### src/rtl/uart_tx_sched_if.sv
// Byte-source handshake bundle: N_REQ producers offer bytes, the scheduler strobes acceptance.
interface uart_tx_sched_if #(
   parameter int N_REQ = 4
);
   logic [N_REQ-1:0]   req_valid;
   logic [8*N_REQ-1:0] req_data;
   logic [N_REQ-1:0]   req_ready;

   modport master (output req_valid, output req_data, input req_ready);
   modport slave  (input req_valid, input req_data, output req_ready);
endinterface

### src/rtl/uart_tx_sched.sv
// Round-robin scheduler that shares one 8N1 UART tx line among N_REQ byte sources.
// A frame is START, 8 data bits LSB first, STOP; every bit lasts F/BAUD clocks.
module uart_tx_sched #(
   parameter int BAUD  = 9600,
   parameter int F     = 50000000,
   parameter int N_REQ = 4
) (
   input  logic                     clk,
   input  logic                     rst,
   uart_tx_sched_if.slave           req,
   output logic                     tx,
   output logic                     busy,
   output logic [$clog2(N_REQ)-1:0] grant_id
);

   localparam int DIV = F / BAUD;
   localparam int CW  = (DIV > 1) ? $clog2(DIV) : 1;
   localparam int GW  = $clog2(N_REQ);
   localparam logic [CW-1:0] LAST_CNT = CW'(DIV - 1);

   typedef enum logic [1:0] {IDLE, START, DATA, STOP} state_t;

   state_t        state, state_d;
   logic [CW-1:0] baud_cnt, baud_cnt_d;
   logic [2:0]    bit_idx, bit_idx_d;
   logic [7:0]    frame_q, frame_d;
   logic          tx_d;
   logic [GW-1:0] grant_d;
   logic [GW-1:0] ptr, ptr_d;
   logic          found;
   logic [GW-1:0] winner;
   logic [GW-1:0] cand;
   logic          bit_end;

   // First valid source at or after the priority pointer, wrapping mod N_REQ.
   always_comb begin
      found  = 1'b0;
      winner = '0;
      cand   = '0;
      for (int i = 0; i < N_REQ; i++) begin
         cand = GW'((int'(ptr) + i) % N_REQ);
         if (!found && req.req_valid[cand]) begin
            found  = 1'b1;
            winner = cand;
         end
      end
   end

   // Gated by rst so no acceptance strobe can appear while reset is held.
   always_comb begin
      req.req_ready = '0;
      if (rst && state == IDLE && found) begin
         req.req_ready[winner] = 1'b1;
      end
   end

   assign bit_end = (baud_cnt == LAST_CNT);
   assign busy    = (state != IDLE);

   always_comb begin
      state_d    = state;
      baud_cnt_d = baud_cnt;
      bit_idx_d  = bit_idx;
      frame_d    = frame_q;
      tx_d       = tx;
      grant_d    = grant_id;
      ptr_d      = ptr;
      case (state)
         IDLE: begin
            baud_cnt_d = '0;
            tx_d       = 1'b1;
            if (found) begin
               frame_d   = req.req_data[8*winner +: 8];
               grant_d   = winner;
               ptr_d     = (winner == GW'(N_REQ - 1)) ? '0 : winner + 1'b1;
               bit_idx_d = '0;
               tx_d      = 1'b0;
               state_d   = START;
            end
         end
         START: begin
            if (bit_end) begin
               baud_cnt_d = '0;
               bit_idx_d  = '0;
               tx_d       = frame_q[0];
               state_d    = DATA;
            end else begin
               baud_cnt_d = baud_cnt + 1'b1;
            end
         end
         DATA: begin
            if (bit_end) begin
               baud_cnt_d = '0;
               if (bit_idx == 3'd7) begin
                  tx_d    = 1'b1;
                  state_d = STOP;
               end else begin
                  bit_idx_d = bit_idx + 3'd1;
                  tx_d      = frame_q[3'(bit_idx + 3'd1)];
               end
            end else begin
               baud_cnt_d = baud_cnt + 1'b1;
            end
         end
         STOP: begin
            tx_d = 1'b1;
            if (bit_end) begin
               baud_cnt_d = '0;
               state_d    = IDLE;
            end else begin
               baud_cnt_d = baud_cnt + 1'b1;
            end
         end
         default: begin
            baud_cnt_d = '0;
            tx_d       = 1'b1;
            state_d    = IDLE;
         end
      endcase
   end

   always_ff @(posedge clk or negedge rst) begin
      if (!rst) begin
         state    <= IDLE;
         baud_cnt <= '0;
         bit_idx  <= '0;
         frame_q  <= '0;
         tx       <= 1'b1;
         grant_id <= '0;
         ptr      <= '0;
      end else begin
         state    <= state_d;
         baud_cnt <= baud_cnt_d;
         bit_idx  <= bit_idx_d;
         frame_q  <= frame_d;
         tx       <= tx_d;
         grant_id <= grant_d;
         ptr      <= ptr_d;
      end
   end

endmodule

### src/flat_wrapper.sv
// flat-port wrapper written by rule: the top's interface ports become plain ports
module uart_tx_sched_flat 
#(
   parameter int BAUD  = 9600,
   parameter int F     = 50000000,
   parameter int N_REQ = 4
)
  (clk, rst, tx, busy, grant_id, req_req_valid, req_req_data, req_req_ready);
  uart_tx_sched_if #(.N_REQ(N_REQ)) req_i ();
  input  logic clk;
  input  logic rst;
  output logic tx;
  output logic busy;
  output logic [$clog2(N_REQ)-1:0] grant_id;
  input wire logic [$bits(req_i.req_valid)-1:0] req_req_valid;
  input wire logic [$bits(req_i.req_data)-1:0] req_req_data;
  output wire logic [$bits(req_i.req_ready)-1:0] req_req_ready;
  assign req_i.req_valid = req_req_valid;
  assign req_i.req_data = req_req_data;
  assign req_req_ready = req_i.req_ready;
  uart_tx_sched #(.BAUD(BAUD), .F(F), .N_REQ(N_REQ)) u_core (.clk(clk), .rst(rst), .req(req_i), .tx(tx), .busy(busy), .grant_id(grant_id));
endmodule
### config.mk
export PLATFORM = ihp-sg13g2
export DESIGN_NAME = uart_tx_sched_flat
export DESIGN_NICKNAME = d
export VERILOG_FILES = /design/src/rtl/uart_tx_sched_if.sv /design/src/rtl/uart_tx_sched.sv /design/src/flat_wrapper.sv
export SDC_FILE = /design/constraint.sdc
export NUM_CORES = 1
export LEC_CHECK = 0
export ABC_AREA = 1
export BUFFER_PORTS_ARGS = -buffer_cell sg13g2_buf_1
export CAP_MARGIN = 15
export CORE_ASPECT_RATIO = 2
export CORE_UTILIZATION = 40
export CTS_CLUSTER_DIAMETER = 150
export DETAILED_ROUTE_END_ITERATION = 6
export PLACE_DENSITY_LB_ADDON = 0.2
export SLEW_MARGIN = 20
export SYNTH_ARGS = -nofsm -noshare
export SYNTH_HDL_FRONTEND = slang
export SYNTH_SLANG_ARGS = --single-unit
### constraint.sdc
create_clock -name clk -period 1.6 [get_ports clk]
set_input_delay 0.08 -clock clk [delete_from_list [all_inputs] [get_ports clk]]
set_output_delay 0.08 -clock clk [all_outputs]
set_load 0.005 [all_outputs]
==> impl_metrics.csv, run 1 <==
group,metric,value,unit
drt,wl_metal3,2620,um
layout,syn_to_final_growth,17.5,%
critical_path,critPathRequiredTime,1.52,ns
global_route,grt_max_degree,9,
sta,whs,0.142,ns
synth,syn_avg_cell_area,13.2,um2
layout,fillCellCount,570,
sta,max_freq,672,MHz
power_and_ir_drop,finalPower,0.00395,W
global_route,grt.overflow.total,0,
power_and_ir_drop,ir_worst_vdd,12.9,mV
flow_run,drv_cap,0,
drt,drt_iter0_markers,92,
placed_design,place_ws,0.0766,ns
synth,netlist_area,3640,um2
floorplanning,start_util,41.2,%
outcome,status,"completed",
critical_path,crit_arrival,1.41,ns
sta,maxSlewViolCount,0,
drt,routedWlPerCell,20.1,um
drt,drc,0,
sta,min_period_over_period,93.0,%
clock_network,path_clk_slew,0.04,ns
floorplanning,ios,46,
drt,wirelength_metal2,4370,um
placed_design,placed_area,4020,um2
placed_design,hpwlAfterDp,5870,um
layout,regArea,1520,um2
sta,hold_violations,0,
global_route,grt_pass1_vias,1889,
clock_network,cts.sinks,31,
clock_network,clock_path_buffers,2,
floorplanning,die_area,17400,um2
synth,ys_warn_count,1,
floorplanning,well_tap_count,0,
drt,wl,7150,um
global_route,grt_pass1_wl,11500,um
drt,ant_nets,0,
sta,drv_fanout,0,
clock_network,insertion_delay,0.22,ns
sta,tightest_slew,0.241,ns
floorplanning,die_x,102,um
drt,wl_metal4,169,um
power_and_ir_drop,p_leak,296,nW
layout,multi_input_area,1850,um2
power_and_ir_drop,power_density,923,nW/um2
synth,seq_area_frac_synth,41.7,%
critical_path,worstSetupPathType,"reg2out",
clock_network,cts_tree,"built",
synth,ys.flop_type,"dfrbpq_1",
synth,synth_cells,276,
sta,maxSlewHeadroom,90.4,%
sta,fin_crit,1.49,ns
placed_design,gp_congestion,0.520,
synth,synthDistinctLibCells,30,
sta,layout_setup_ws,0.112,ns
layout,drive_above_1_share,11.5,%
critical_path,start_kind,"flop",
drt,vias,1940,
critical_path,cp-end-kind,"output port",
global_route,antenna_found_initial,0,
floorplanning,die_y,170,um
clock_network,cts_root_buf,"buf_4",
layout,final_area,4280,um2
floorplanning,core,8830,um2
placed_design,io_buffers,45,
global_route,grt_use_total,6.16,%
sta,report.final.setup_viol,0,
drt,drt_first_pass_iters,4,
drt,viasPerCell,5.46,
clock_network,cts_buffers,9,
sta,fin_skew,0.00671,ns
layout,diodes,0,
hold_path,min_path_type,"in2reg",
synth,synth_nets,314,
layout,finalNetCount,394,
critical_path,crit_fanout,8,
synth,synth_seq_cells,31,
sta,final.setup.tns,0,ns
clock_network,htree_levels,3,
floorplanning,rows,35,
==> worst paths after layout <==
path                            slack (ns)            endpoint  cells after the start          startpoint
worst max-delay path                  0.11    req_req_ready[0]                     11       u_core.ptr[0]
worst min register to register        0.27  u_core.baud_cnt[0]                      1  u_core.baud_cnt[0]
worst max register to register        0.12   u_core.frame_q[1]                     13       u_core.ptr[0]
worst min-delay path                  0.14   u_core.frame_q[4]                      5     req_req_data[4]
min in group asynchronous             0.16   u_core.frame_q[0]                      1                 rst
max in group asynchronous             1.01  u_core.baud_cnt[7]                      3                 rst
==> cell usage in the layout, fill, tap and decap left out, types with 2 or more instances in the layout <==
cell type / n
nand2b_1: 5
xnor2_1: 2
nor2_1: 42
inv_2: 2
buf_2: 2
a21oi_1: 7
nor2b_1: 24
o21ai_1: 11
inv_1: 34
nand4_1: 2
nor2_2: 6
nand2_1: 29
nor2b_2: 2
buf_4: 11
nand3_1: 33
nand2_2: 11
xor2_1: 2
nor3_1: 18
dfrbpq_1: 30
and3_1: 2
buf_1: 68
a21o_1: 2
==> registers in the layout (all words and copies together), names as in the netlist <==
signal	count
u_core.state	2
u_core.frame_q	8
u_core.baud_cnt	13
u_core.bit_idx	3
u_core.grant_id	2
u_core.ptr	2
u_core.tx	1
==> layer usage <==
metal	vias to the layer above	part of all wire, %	global-route usage [%]
Metal1	1071	-	-
Metal4	0	2.4	0
Metal3	46	37	7.84
Metal2	823	61	18.4
Metal5	-	0	0
==> area by class of cell <==
class,count,area share (%)
multi-input combinational,205,43.3
sequential,31,35.6
timing repair buffer,73,13.2
inverter,36,4.79
clock buffer,9,3.05
clock inverter,1,0.127
==> worst max-delay path: stages (launching register included) <==
cell and delay, ns:
dfrbpq_2 0.23, nand2_1 0.05, nor2b_1 0.18, nor2_1 0.09, nor2_1 0.08, nand2_1 0.09
nand2_1 0.06, nand2_2 0.11, nor2_2 0.10, inv_1 0.06, nor2_1 0.06, buf_1 0.09
==> per-stage QoR <==
step           std cells  util [%]
2_1_floorplan        276         -
3_3_place_gp         333      45.5
3_5_place_dp         333      45.5
4_1_cts              347      47.4
5_1_grt              355      48.4
6_report             355      48.4
==> report_power, final <==
group / internal, W / total, W / switching (W)
combinational: 0.000869 / 0.00202 / 0.00115
sequential: 0.00143 / 0.00155 / 0.000118
clock: 0.000207 / 0.000383 / 0.000176
total: 0.00251 / 0.00395 / 0.00144
==> synthesized netlist by cell type, types with 5 or more instances <==
master     n  area, um2
nor2_1    42        305
inv_1     33        180
nand3_1   33        299
dfrbpq_1  31       1520
nand2_1   30        218
nor2b_1   24        218
nor3_1    18        163
o21ai_1   11       99.8
nand2_2   10        109
a21oi_1    7       63.5
nor2_2     6       65.3
nand2b_1   5       45.4
==> timing repair <==
item | 4_1_cts | 5_1_grt
pin swaps | 1 | 1
setup buffers | 4 | 8
endpoints found under the setup margin | 2 | 12
resized for setup | 0 | 4
hold buffers | 0 | 0
==> cell families after synthesis <==
kind of cell / count (synthesis) / synth area share (%)
AOI/OAI and AO/OA: 21 / 5.58
xor gates and xnor gates: 4 / 1.60
buffers and inverters: 40 / 7.53
DFF: 31 / 41.7
muxes: 1 / 0.499
and+or+nand+nor: 179 / 43.1
Power figures use the tool's default switching activity.
==> inputs of run 2 (changes only) <==
Settings changed: CELL_PAD_IN_SITES_DETAIL_PLACEMENT set to 1, CELL_PAD_IN_SITES_GLOBAL_PLACEMENT set to 1.
==> run 2 against run 1 <==
Flip-flop and latch count is the same; largest power group unchanged; first-iteration DRC count is 15% higher; clock skew is 0.00090 ns lower; fmax up 1.6%; clock-buffer cell count did not move; critical path type unchanged; sequential power about the same; clock power barely moved; power is 1.7% higher; critical path depth unchanged; final area up 0.93%; sequential share of layout area fell by 0.33 points.
==> impl_metrics.csv, run 2 (synthesis gave the netlist of run 1 again) <==
group,metric,value,unit
outcome,status,"completed",
floorplanning,die_x,102,um
layout,largest_reg_flops,13,
placed_design,io_buffers,45,
critical_path,cp_top_family,"simple AND/OR/NAND/NOR gates",
placed_design,gp_congestion,0.513,
sta,fin_crit,1.47,ns
drt,vias,1975,
layout,final_area,4320,um2
global_route,grt_pass1_vias,2084,
drt,wl_metal3,2700,um
layout,regMostFlops,"u_core.baud_cnt",
layout,regArea,1520,um2
critical_path,startpoint,"u_core.ptr[0]",
placed_design,hpwlAfterDp,6690,um
clock_network,insertion_delay,0.22,ns
sta,min_period_over_period,91.6,%
floorplanning,core,8830,um2
drt,drt_iter0_markers,106,
sta,max_freq,682,MHz
clock_network,cts_tree,"built",
sta,fin_skew,0.00581,ns
layout,diodes,0,
drt,wirelength_metal2,4880,um
critical_path,critPathMaxStageDelay,0.20,ns
clock_network,cts_buffers,9,
clock_network,htree_levels,3,
critical_path,crit_fanout,8,
floorplanning,die_y,170,um
floorplanning,well_tap_count,0,
critical_path,slowest_stage,"nor2b_2",
clock_network,cts.sinks,31,
clock_network,clock_path_buffers,2,
layout,largestRegisters,"u_core.baud_cnt (13), u_core.frame_q (8), u_core.bit_idx (3)",
drt,wl_metal4,367,um
clock_network,path_clk_slew,0.04,ns
hold_path,hold_start,"req_req_data[2]",
drt,ant_nets,0,
sta,hold_violations,0,
sta,report.final.setup_viol,0,
power_and_ir_drop,power_density,930,nW/um2
critical_path,crit_top_cell,"nor2_1",
critical_path,cp-end-kind,"output port",
global_route,antenna_found_initial,0,
power_and_ir_drop,ir_worst_vdd,13.4,mV
clock_network,cts_root_buf,"buf_4",
clock_network,cts.hold.buffers_added,0,
drt,wl,7950,um
global_route,grt.overflow.total,0,
hold_path,min_path_type,"in2reg",
critical_path,crit_arrival,1.39,ns
placed_design,placed_area,4030,um2
sta,tightest_slew,0.267,ns
drt,drt_first_pass_iters,4,
sta,final.setup.tns,0,ns
drt,routedWlPerCell,22.4,um
power_and_ir_drop,p_leak,259,nW
floorplanning,die_area,17400,um2
floorplanning,start_util,41.2,%
critical_path,start_kind,"flop",
layout,multi_input_area,1880,um2
global_route,grt_pass1_wl,12800,um
layout,fillCellCount,688,
layout,syn_to_final_growth,18.6,%
critical_path,path_buf_inv,4,
layout,final_cell_mix,"buf_1 (68), nor2_1 (40), inv_1 (33), nand3_1 (33), dfrbpq_1 (30)",
drt,drc,0,
sta,maxSlewHeadroom,89.3,%
layout,layout_commonest_cell,"buf_1",
flow_run,drv_cap,0,
sta,drv_fanout,0,
global_route,grt_max_degree,9,
drt,viasPerCell,5.56,
layout,drive_above_1_share,13.8,%
drt,highest_layer,"Metal4",
sta,maxSlewViolCount,0,
layout,finalNetCount,394,
floorplanning,ios,46,
critical_path,worstSetupPathType,"reg2out",
floorplanning,rows,35,
global_route,grt_use_total,6.86,%
critical_path,worstPathCellList,"buf_8 -> inv_4 -> nor2_2 -> nor2_1 -> nand2b_2 -> inv_1 -> o21ai_1 -> nor2b_2 -> nand2_2 -> nor2_1 -> buf_1",
critical_path,critPathRequiredTime,1.52,ns
critical_path,worstReg2RegStart,"u_core.ptr[0]",
-- run 2: cell types whose count changed in the layout (fill, tap and decap cells not counted), moves of 2 or more --
cell,previous run,this run
nand2_1,29,27
nand2_2,11,13
nor2_1,42,40
nor2_2,6,8
nor2b_1,24,22
nor2b_2,2,4
-- run 2: metrics by stage --
step	util, %	total power (W)	worst slack [ns]	hold slack, ns	cells
floorplan	-	0.00298	0.356	0.177	276
global placement	45.7	0.00338	0.0506	0.257	334
detailed placement	45.7	0.00342	0.0292	0.261	334
CTS	47.4	0.00384	0.0295	0.135	346
global route	48.9	0.00434	-0.00328	0.141	355
finish	48.9	0.00401	0.135	0.136	355
-- run 2: timing repair --
item / CTS / global route
setup endpoints to repair: 3 / 13
setup buffers: 2 / 9
pin swaps: 1 / 6
resized for setup: 1 / 16
endpoints found under the hold margin: 0 / 0
-- run 2: layer usage --
metal	track usage (%)	vias up
Metal1	-	1073
Metal3	7.86	44
Metal2	21.7	858
Metal4	0	0
Metal5	0	-
-- run 2: worst paths after layout --
kind / endpoint / slack (ns) / cells after the start
setup / recovery: req_req_ready[3] / 0.13 / 11
hold / removal: u_core.frame_q[2] / 0.14 / 5
setup reg to reg: u_core.frame_q[6] / 0.14 / 14
hold reg to reg: u_core.baud_cnt[0] / 0.27 / 1
max in group asynchronous: u_core.baud_cnt[6] / 1.01 / 3
min in group asynchronous: u_core.baud_cnt[2] / 0.31 / 2
-- run 2: area by class of cell --
type	instances	share of cell area, %
repair buffers	73	13.3
clock buffers	9	3.03
inverters	36	4.79
flip-flops and latches	31	35.2
multi-input cells	205	43.5
clock inverters	1	0.126
-- run 2: where the power goes --
part / total [W] / internal [W] / switching (W)
combinational: 0.00209 / 0.000885 / 0.00120
sequential: 0.00155 / 0.00143 / 0.000116
clock: 0.000383 / 0.000207 / 0.000176
-- run 2: tightest hold or removal path, delay by kind of cell --
kind / cells / cell delay, ns
buf+inv: 1 / 0.05
simple gates: 4 / 0.16
